## config.mk

```make
export PLATFORM = asap7
export DESIGN_NAME = instr_fetch_unit
export DESIGN_NICKNAME = d
export VERILOG_FILES = /design/src/rtl/ifu_pkg.sv /design/src/rtl/ifu_imem.sv /design/src/rtl/instr_fetch_unit.sv
export SDC_FILE = /design/constraint.sdc
export NUM_CORES = 1
export LEC_CHECK = 0
export BUFFER_PORTS_ARGS = -buffer_cell BUFx2_ASAP7_75t_R
export CORE_ASPECT_RATIO = 0.9
export CORE_MARGIN = 1
export CORE_UTILIZATION = 62
export CORNER = WC
export CTS_CLUSTER_DIAMETER = 50
export DETAILED_ROUTE_END_ITERATION = 10
export GPL_ROUTABILITY_DRIVEN = 1
export GPL_TIMING_DRIVEN = 0
export PLACE_DENSITY = 0.85
export SLEW_MARGIN = 5
export SYNTH_ARGS = -nofsm -noshare
export SYNTH_HDL_FRONTEND = slang
export SYNTH_SLANG_ARGS = --single-unit
```

## constraint.sdc

```tcl
# times in ps, capacitances in fF
create_clock -name clk -period 630 [get_ports clk]
set_input_delay 63 -clock clk [delete_from_list [all_inputs] [get_ports clk]]
set_output_delay 63 -clock clk [all_outputs]
set_load 5 [all_outputs]
```

## src/rtl/ifu_pkg.sv

```systemverilog
// ifu_pkg: shared state encoding and default sizes for instr_fetch_unit
package ifu_pkg;
  localparam int IFU_INSTR_W = 13;
  localparam int IFU_DEPTH = 16;
  typedef enum logic [1:0] {IDLE = 2'b00, LOAD = 2'b01, RUN = 2'b10, HALT = 2'b11} ifu_state_t;
endpackage

```

## src/rtl/ifu_imem.sv

```systemverilog
// ifu_imem: DEPTH x INSTR_W program memory, one write port and one registered read port.
// Only the read register is reset; the array keeps its contents across reset.
module ifu_imem import ifu_pkg::*; #(
  parameter int INSTR_W = IFU_INSTR_W,
  parameter int DEPTH = IFU_DEPTH,
  localparam int ADDR_W = $clog2(DEPTH)
) (
  input  logic               clk,
  input  logic               reset,
  input  logic               i_we,
  input  logic [ADDR_W-1:0]  i_waddr,
  input  logic [INSTR_W-1:0] i_wdata,
  input  logic               i_re,
  input  logic [ADDR_W-1:0]  i_raddr,
  output logic [INSTR_W-1:0] o_rdata
);
  logic [INSTR_W-1:0] r_mem [DEPTH];
  logic [INSTR_W-1:0] r_rdata;
  always_ff @(posedge clk)
    if (i_we) r_mem[i_waddr] <= i_wdata;
  always_ff @(posedge clk or negedge reset)
    if (!reset) r_rdata <= '0;
    else if (i_re) r_rdata <= r_mem[i_raddr];
  assign o_rdata = r_rdata;
endmodule

```

## src/rtl/instr_fetch_unit.sv

```systemverilog
// instr_fetch_unit: loads a program into ifu_imem and fetches it with branch, stall and halt control.
// Define IFU_BOUNDS_TRAP_EN to halt with trap on an out-of-range fetch instead of wrapping to 0.
module instr_fetch_unit import ifu_pkg::*; #(
  parameter int INSTR_W = IFU_INSTR_W,
  parameter int DEPTH = IFU_DEPTH,
  localparam int ADDR_W = $clog2(DEPTH)
) (
  input  logic               clk,
  input  logic               reset,
  input  logic               load_valid,
  input  logic [INSTR_W-1:0] load_data,
  input  logic               load_last,
  output logic               load_ready,
  input  logic               start,
  input  logic               clear,
  input  logic               stall,
  input  logic               br_valid,
  input  logic [ADDR_W-1:0]  br_target,
  input  logic               halt_req,
  output logic [INSTR_W-1:0] instr,
  output logic               instr_valid,
  output logic [ADDR_W-1:0]  pc,
  output logic [1:0]         state,
  output logic [ADDR_W:0]    prog_len,
  output logic               trap
);
`ifdef IFU_BOUNDS_TRAP_EN
  localparam bit TRAP_EN = 1'b1;
`else
  localparam bit TRAP_EN = 1'b0;
`endif
  ifu_state_t r_state, w_state_nx;
  logic [ADDR_W-1:0] r_pc, r_wr_ptr, w_fetch, w_raddr;
  logic [ADDR_W:0] r_prog_len, w_next;
  logic r_valid, r_trap;
  logic w_ready, w_start_go, w_accept, w_load_done, w_advance, w_oob, w_trap_hit, w_fetch_re;
  assign w_ready = (r_state == IDLE) || (r_state == LOAD);
  assign w_start_go = start && !clear && ((r_state == IDLE && r_prog_len != '0) || r_state == HALT);
  assign w_accept = load_valid && w_ready && !clear && !w_start_go;
  assign w_load_done = w_accept && (load_last || r_wr_ptr == ADDR_W'(DEPTH - 1));
  assign w_advance = (r_state == RUN) && !clear && !halt_req && !stall;
  // one extra bit so pc+1 past the last word is still seen as out of range
  assign w_next = br_valid ? {1'b0, br_target} : {1'b0, r_pc} + (ADDR_W + 1)'(1);
  assign w_oob = w_next >= r_prog_len;
  assign w_trap_hit = TRAP_EN && w_advance && w_oob;
  assign w_fetch = w_oob ? '0 : w_next[ADDR_W-1:0];
  assign w_raddr = w_start_go ? '0 : w_fetch;
  assign w_fetch_re = w_start_go || (w_advance && !w_trap_hit);
  always_ff @(posedge clk or negedge reset)
    if (!reset) r_state <= IDLE;
    else r_state <= w_state_nx;
  always_comb
    w_state_nx = clear ? IDLE :
                 w_start_go ? RUN :
                 w_load_done ? IDLE :
                 w_accept ? LOAD :
                 (r_state == RUN && (halt_req || w_trap_hit)) ? HALT : r_state;
  always_comb begin
    load_ready = w_ready;
    state = r_state;
  end
  always_ff @(posedge clk or negedge reset)
    if (!reset) begin
      r_pc <= '0;
      r_wr_ptr <= '0;
      r_prog_len <= '0;
      r_valid <= 1'b0;
      r_trap <= 1'b0;
    end else if (clear) begin
      r_pc <= '0;
      r_wr_ptr <= '0;
      r_prog_len <= '0;
      r_valid <= 1'b0;
      r_trap <= 1'b0;
    end else begin
      if (w_accept) r_wr_ptr <= w_load_done ? '0 : r_wr_ptr + ADDR_W'(1);
      if (w_load_done) r_prog_len <= {1'b0, r_wr_ptr} + (ADDR_W + 1)'(1);
      if (w_start_go) begin
        r_pc <= '0;
        r_valid <= 1'b1;
        r_trap <= 1'b0;
      end else if (r_state == RUN && halt_req) begin
        r_valid <= 1'b0;
      end else if (w_trap_hit) begin
        r_valid <= 1'b0;
        r_trap <= 1'b1;
      end else if (w_advance) begin
        r_pc <= w_fetch;
      end
    end
  ifu_imem #(.INSTR_W(INSTR_W), .DEPTH(DEPTH)) u_imem (
    .clk(clk),
    .reset(reset),
    .i_we(w_accept),
    .i_waddr(r_wr_ptr),
    .i_wdata(load_data),
    .i_re(w_fetch_re),
    .i_raddr(w_raddr),
    .o_rdata(instr)
  );
  assign instr_valid = r_valid;
  assign pc = r_pc;
  assign prog_len = r_prog_len;
  assign trap = TRAP_EN && r_trap;
endmodule

```

==> impl_metrics.json, run 1 <==
{
  "status": "finished clean",
  "fin_skew_ps": 12.0,
  "grt_use_m4": 0.0379,
  "required_ps": 742,
  "die_h_um": 17.6,
  "crit_fanout": 10,
  "ioPinCount": 53,
  "htreeDepth": 1,
  "grt_start_max_net_pins": 30,
  "p_leak_nw": 2330,
  "finish.net_count": 1407,
  "drt_iter0_drc": 423,
  "tightest_slew_ps": 211,
  "cts_tree": "built",
  "setup_violations": 0,
  "rr_worst_depth": 10,
  "clk_path_buf_depth": 3,
  "setup_ws_ps": 1.32,
  "ff2ff_setup_slack_ps": 1,
  "grt_pass1_wl_um": 6000,
  "synthesis.area_um2": 167,
  "ys_warn_count": 1,
  "fin_crit_ps": 629,
  "max_stage_delay_ps": 91,
  "layout-drive-gt1-share": 0.344,
  "cellPowerDensity_mw_per_mm2": 5350,
  "synth_cells": 1222,
  "use_m2": 0.346,
  "clock-sinks": 237,
  "port-buffer-count": 50,
  "power_mw": 1.00,
  "final_cell_mix": "208 x DFFHQNx1, 187 x BUFx2, 174 x AO21x1, 155 x NOR2x1, 119 x NAND2x1",
  "final.period_utilization": 0.998,
  "ys_seq_area_frac": 0.428,
  "wirelength_um": 4030,
  "max_freq_mhz": 1590,
  "vias": 12200,
  "slowest_stage": "DFFASRHQNx1",
  "place.gp.congestion": 0.646,
  "hold_violations": 0,
  "ys_types": 37,
  "core_area_um2": 266,
  "pre_cts_ws_ps": -23.3,
  "clk_pin_slew_ps": 24,
  "slew_viol_final": 0,
  "via_per_inst": 8.02,
  "grt_busiest_layer": "M2",
  "ant_nets": 0,
  "area_growth_pct": 12.1,
  "root_buffer": "BUFx4",
  "hold_class": "in2async",
  "place_hpwl_um": 2790,
  "grt_use_m3": 0.291,
  "start_util": 0.629,
  "worstPathArrival_ps": 740,
  "crit_path_end_kind": "flop",
  "syn_area_per_cell_um2": 0.137,
  "routedWlPerCell_um": 2.66,
  "cap_violations": 0,
  "clock_latency_ps": 149,
  "regToRegEndpoint": "u_imem.o_rdata[9]",
  "r2r-start": "prog_len[3]",
  "maxSlewHeadroom": 0.340,
  "dr.pass1.iters": 6,
  "final_common_cell": "DFFHQNx1",
  "worstSetupPathType": "reg2reg",
  "nFillCells": 1317,
  "die-width_um": 19.3,
  "track_usage": 0.144,
  "remaining_drc_errors": 0,
  "multi_input_area_um2": 85.8,
  "start_kind": "flop",
  "ir_worst_vdd_v": 0.00190,
  "diodes": 0,
  "cts_buffers": 29,
  "grt-ovfl-total": 0,
  "crit_path_cell_trace": "AND2x2 -> AND5x1 -> OR2x2 -> BUFx3 -> AND3x1 -> OA211x2 -> BUFx6f -> BUFx2 -> AO221x1 -> AO31x2",
  "die-area_um2": 340,
  "regArea_um2": 71.6,
  "grt_pass1_vias": 10600,
  "ys_seq_elements": 237,
  "fp-row-count": 57
}
[sequential cells by signal, indices dropped and copies added (netlist names)]
name            cells
u_imem.o_rdata     13
pc                  4
instr_valid         1
r_wr_ptr            4
state               2
prog_len            5
u_imem.r_mem      208
[per-layer routing]
| layer | routed length [µm] | vias up |
|---|---|---|
| M1 | - | 4469 |
| M2 | 1330 | 6541 |
| M3 | 1940 | 1006 |
| M4 | 643 | 135 |
| M5 | 115 | 12 |
| M6 | 8 | 2 |
| M7 | 0 | - |
[critical path: cells and delay by family (launching register included)]
kind / cells / cell delay (ps)
AO/OA/AOI/OAI: 3 / 159
buffers and inverters: 3 / 140
flip-flops: 1 / 91
AND/OR/NAND/NOR: 4 / 198
[kinds of logic (layout without fill, tap and decap cells)]
kind of cell / after synthesis / after routing / share of synthesized area
buf+inv: 139 / 292 / 0.0586
flops: 237 / 237 / 0.428
compound gates: 433 / 433 / 0.292
xor+xnor: 5 / 5 / 0.00488
simple gates: 402 / 402 / 0.212
other cells: 2 / 30 / 0.000523
fa+ha+maj: 4 / 4 / 0.00314
[layout make-up]
class / count / share of cell area
clock buffer: 53 / 0.0432
multi-input combinational: 844 / 0.457
buffer: 106 / 0.0459
tie: 30 / 0.00700
sequential: 237 / 0.382
timing repair buffer: 100 / 0.0390
inverter: 33 / 0.00770
tap: 114 / 0.0177
[worst max path at each step]
stage	from	endpoint	slack (ps)	depth (start not counted)
after detailed placement	state[1]	u_imem.o_rdata[8]	-23	10
after global routing	state[1]	u_imem.o_rdata[10]	-4	10
after global placement	state[1]	u_imem.o_rdata[8]	-16	10
after CTS	pc[1]	u_imem.o_rdata[10]	0.6	11
after floorplan	state[1]	u_imem.o_rdata[0]	5	10
final	prog_len[3]	u_imem.o_rdata[9]	1	10
[through the flow]
stage | std cells | setup TNS, ps | area (µm²) | hold slack [ps] | util
2_1_floorplan | 1250 | 0 | 169 | 34.8 | -
3_3_place_gp | 1414 | -121 | 175 | 96.6 | 0.660
3_5_place_dp | 1414 | -185 | 175 | 96.2 | 0.660
4_1_cts | 1506 | 0 | 186 | 1.34 | 0.701
5_1_grt | 1517 | -6.48 | 188 | 0.348 | 0.705
6_report | 1517 | 0 | 188 | 5.85 | 0.705
[synth_stat cells (all sizes together)]
cell,number,area (µm²)
TIELO,1,0.0437
OR5,2,0.233
AO32,18,2.10
AND3,13,1.14
AO31,24,5.60
NAND3,2,0.321
BUF,106,8.35
AOI211,1,0.175
OR3,19,1.66
DFFHQN,208,60.7
OAI22,14,2.04
DFFASRHQN,29,11.0
AO22,1,0.131
AO221,27,3.94
TIEHI,1,0.0437
XOR2,2,0.321
OA21,79,8.06
AO211,3,0.700
AND2,72,6.30
NAND2,119,10.4
AOI21,56,6.53
MAJ,4,0.525
XNOR2,3,0.496
OAI21,15,1.75
AND5,1,0.117
OA31,1,0.219
OA211,19,2.22
AO21,174,15.2
NOR2,155,13.6
OR2,17,1.49
INV,33,1.44
AOI221,1,0.204
NOR3,2,0.321
[power breakdown]
group	total [mW]	leakage (nW)	internal (mW)	switching, mW
logic	0.235	1430	0.111	0.122
clock network	0.313	149	0.187	0.126
registers	0.456	747	0.421	0.0338
total	1.00	2330	0.720	0.282
[what timing repair did]
item / 4_1_cts / 5_1_grt
setup buffers: 5 / 10
endpoints found under the hold margin: 116 / 5
gates resized for setup: 0 / 8
endpoints found under the setup margin: 13 / 12
gates cloned: 0 / 0
pin swaps: 1 / 3
hold buffers: 34 / 1
Power figures use the tool's default switching activity.
==> inputs of run 2 (changes only) <==
--- a/config.mk
+++ b/config.mk
@@ -10,7 +10,6 @@
 export CORE_MARGIN = 1
 export CORE_UTILIZATION = 62
 export CORNER = WC
-export CTS_CLUSTER_DIAMETER = 50
 export DETAILED_ROUTE_END_ITERATION = 10
 export GPL_ROUTABILITY_DRIVEN = 1
 export GPL_TIMING_DRIVEN = 0
==> constraint.sdc (replaced) <==
# times in ps, capacitances in fF
create_clock -name clk -period 630 [get_ports clk]
set_input_delay 94.5 -clock clk [delete_from_list [all_inputs] [get_ports clk]]
set_output_delay 94.5 -clock clk [all_outputs]
set_load 5 [all_outputs]
==> impl_metrics.json, run 2 (synthesized netlist as in run 1, its figures left out) <==
{
  "status": "finished clean",
  "remaining_drc_errors": 0,
  "die-width_um": 19.3,
  "worstPathArrival_ps": 738,
  "final.period_utilization": 0.995,
  "area_growth_pct": 11.2,
  "pre_cts_ws_ps": -23.3,
  "place_hpwl_um": 2790,
  "slew_viol_final": 0,
  "maxSlewHeadroom": 0.306,
  "cts_buffers": 29,
  "largest_reg_flops": 208,
  "p_switching_uw": 281,
  "via_per_inst": 8.01,
  "grt_start_max_net_pins": 30,
  "pwr-share-comb": 0.232,
  "setup_violations": 0,
  "largest-register": "u_imem.r_mem",
  "final_common_cell": "DFFHQNx1",
  "wirelength_um": 3950,
  "grt_pass1_vias": 10500,
  "root_buffer": "BUFx4",
  "routedWlPerCell_um": 2.64,
  "cellPowerDensity_mw_per_mm2": 5380,
  "dr.pass1.iters": 4,
  "hold_ws_ps": 7.04,
  "clock-sinks": 237,
  "cts_tree": "built",
  "fp-row-count": 57,
  "wl_m4_um": 610,
  "crit_start": "state[0]",
  "vias": 12000,
  "port-buffer-count": 50,
  "fin_skew_ps": 13.1,
  "final_cell_mix": "208 x DFFHQNx1, 174 x AO21x1, 167 x BUFx2, 155 x NOR2x1, 119 x NAND2x1",
  "power_mw": 1.00,
  "wl_m3_um": 1890,
  "final_area_um2": 186,
  "hold_violations": 0,
  "setup_ws_ps": 3.12,
  "p_int_uw": 718,
  "clk_pin_slew_ps": 23,
  "cap_violations": 0,
  "crit_path_end_kind": "flop",
  "placed_area_um2": 175,
  "track_usage": 0.141,
  "place.gp.congestion": 0.646,
  "start_kind": "flop",
  "finish.net_count": 1387,
  "ant_nets": 0,
  "sw_frac_of_total": 0.281,
  "htreeDepth": 1,
  "max_freq_mhz": 1600,
  "diodes": 0,
  "ioPinCount": 53,
  "r2r-start": "state[0]",
  "power_frac_seq": 0.455,
  "clock_latency_ps": 150,
  "min_from": "clear",
  "fin_crit_ps": 627,
  "final_core_util": 0.700,
  "clkPwrFrac": 0.313,
  "p_leak_nw": 2310,
  "drt_iter0_drc": 397,
  "tightest_slew_ps": 222,
  "wl_m2_um": 1330,
  "ir_worst_vdd_v": 0.00182,
  "layout-drive-gt1-share": 0.334,
  "clk_path_buf_depth": 3,
  "core_area_um2": 266,
  "die_h_um": 17.6,
  "crit_fanout": 10,
  "grt_pass1_wl_um": 5880,
  "required_ps": 741,
  "hold_class": "in2reg",
  "start_util": 0.629,
  "grt-ovfl-total": 0,
  "worstSetupPathType": "reg2reg",
  "die-area_um2": 340
}
run 2: cell count changes in the layout (fill, tap and decap cells not counted):
cell	change
BUFx2	-20
run 2: worst paths after layout:
path	endpoint	slack, ps	cells after the start
setup / recovery	u_imem.o_rdata[9]	3	10
hold / removal	prog_len[2]	7	3
setup reg to reg	u_imem.o_rdata[9]	3	10
hold reg to reg	u_imem.r_mem[14][10]	97	2
max in group asynchronous	state[0]	566	2
min in group asynchronous	u_imem.o_rdata[1]	10	2
run 2: power by group through the flow:
stage / registers [mW] / logic (mW) / clock network, mW
final: 0.456 / 0.233 / 0.313
after global routing: 0.458 / 0.240 / 0.324
after CTS: 0.456 / 0.227 / 0.312
after detailed placement: 0.467 / 0.224 / 0
after global placement: 0.466 / 0.222 / 0
after floorplan: 0.463 / 0.180 / 0
run 2: cell type report:
cell class,count,area (µm²)
buffer,106,8.62
clock buffer,53,8.11
fill,1344,79.9
inverter,33,1.44
multi-input combinational,844,85.8
sequential,237,71.6
tap,114,3.32
tie,30,1.31
timing repair buffer,80,5.85
run 2: through the flow:
step	setup TNS, ps	cells
global route	-3.15	1497
finish	0	1497
CTS	0	1484
floorplan	0	1250
detailed placement	-185	1414
global placement	-121	1414
run 2: metal layers:
metal  track usage  vias up  share of wire
M7               0        -              0
M6               0        0         0.0010
M5          0.0279        8          0.028
M4          0.0360      121           0.15
M3           0.282      958           0.48
M2           0.341     6470           0.34
M1               -     4429              -
run 2: repair_timing:
item,CTS,global route
setup buffers,5,10
pin swaps,1,3
setup endpoints to repair,13,12
resized for setup,0,8
endpoints found under the hold margin,85,17
hold buffers,12,3
run 2: worst max-delay path, stage by stage (launching register included):
cell	delay [ps]
DFFASRHQNx1	109
XOR2x2	62
OR3x1	29
OR2x2	31
BUFx3	40
AND3x1	56
OA211x2	55
BUFx6f	41
BUFx2	57
AO221x1	68
AO31x2	36
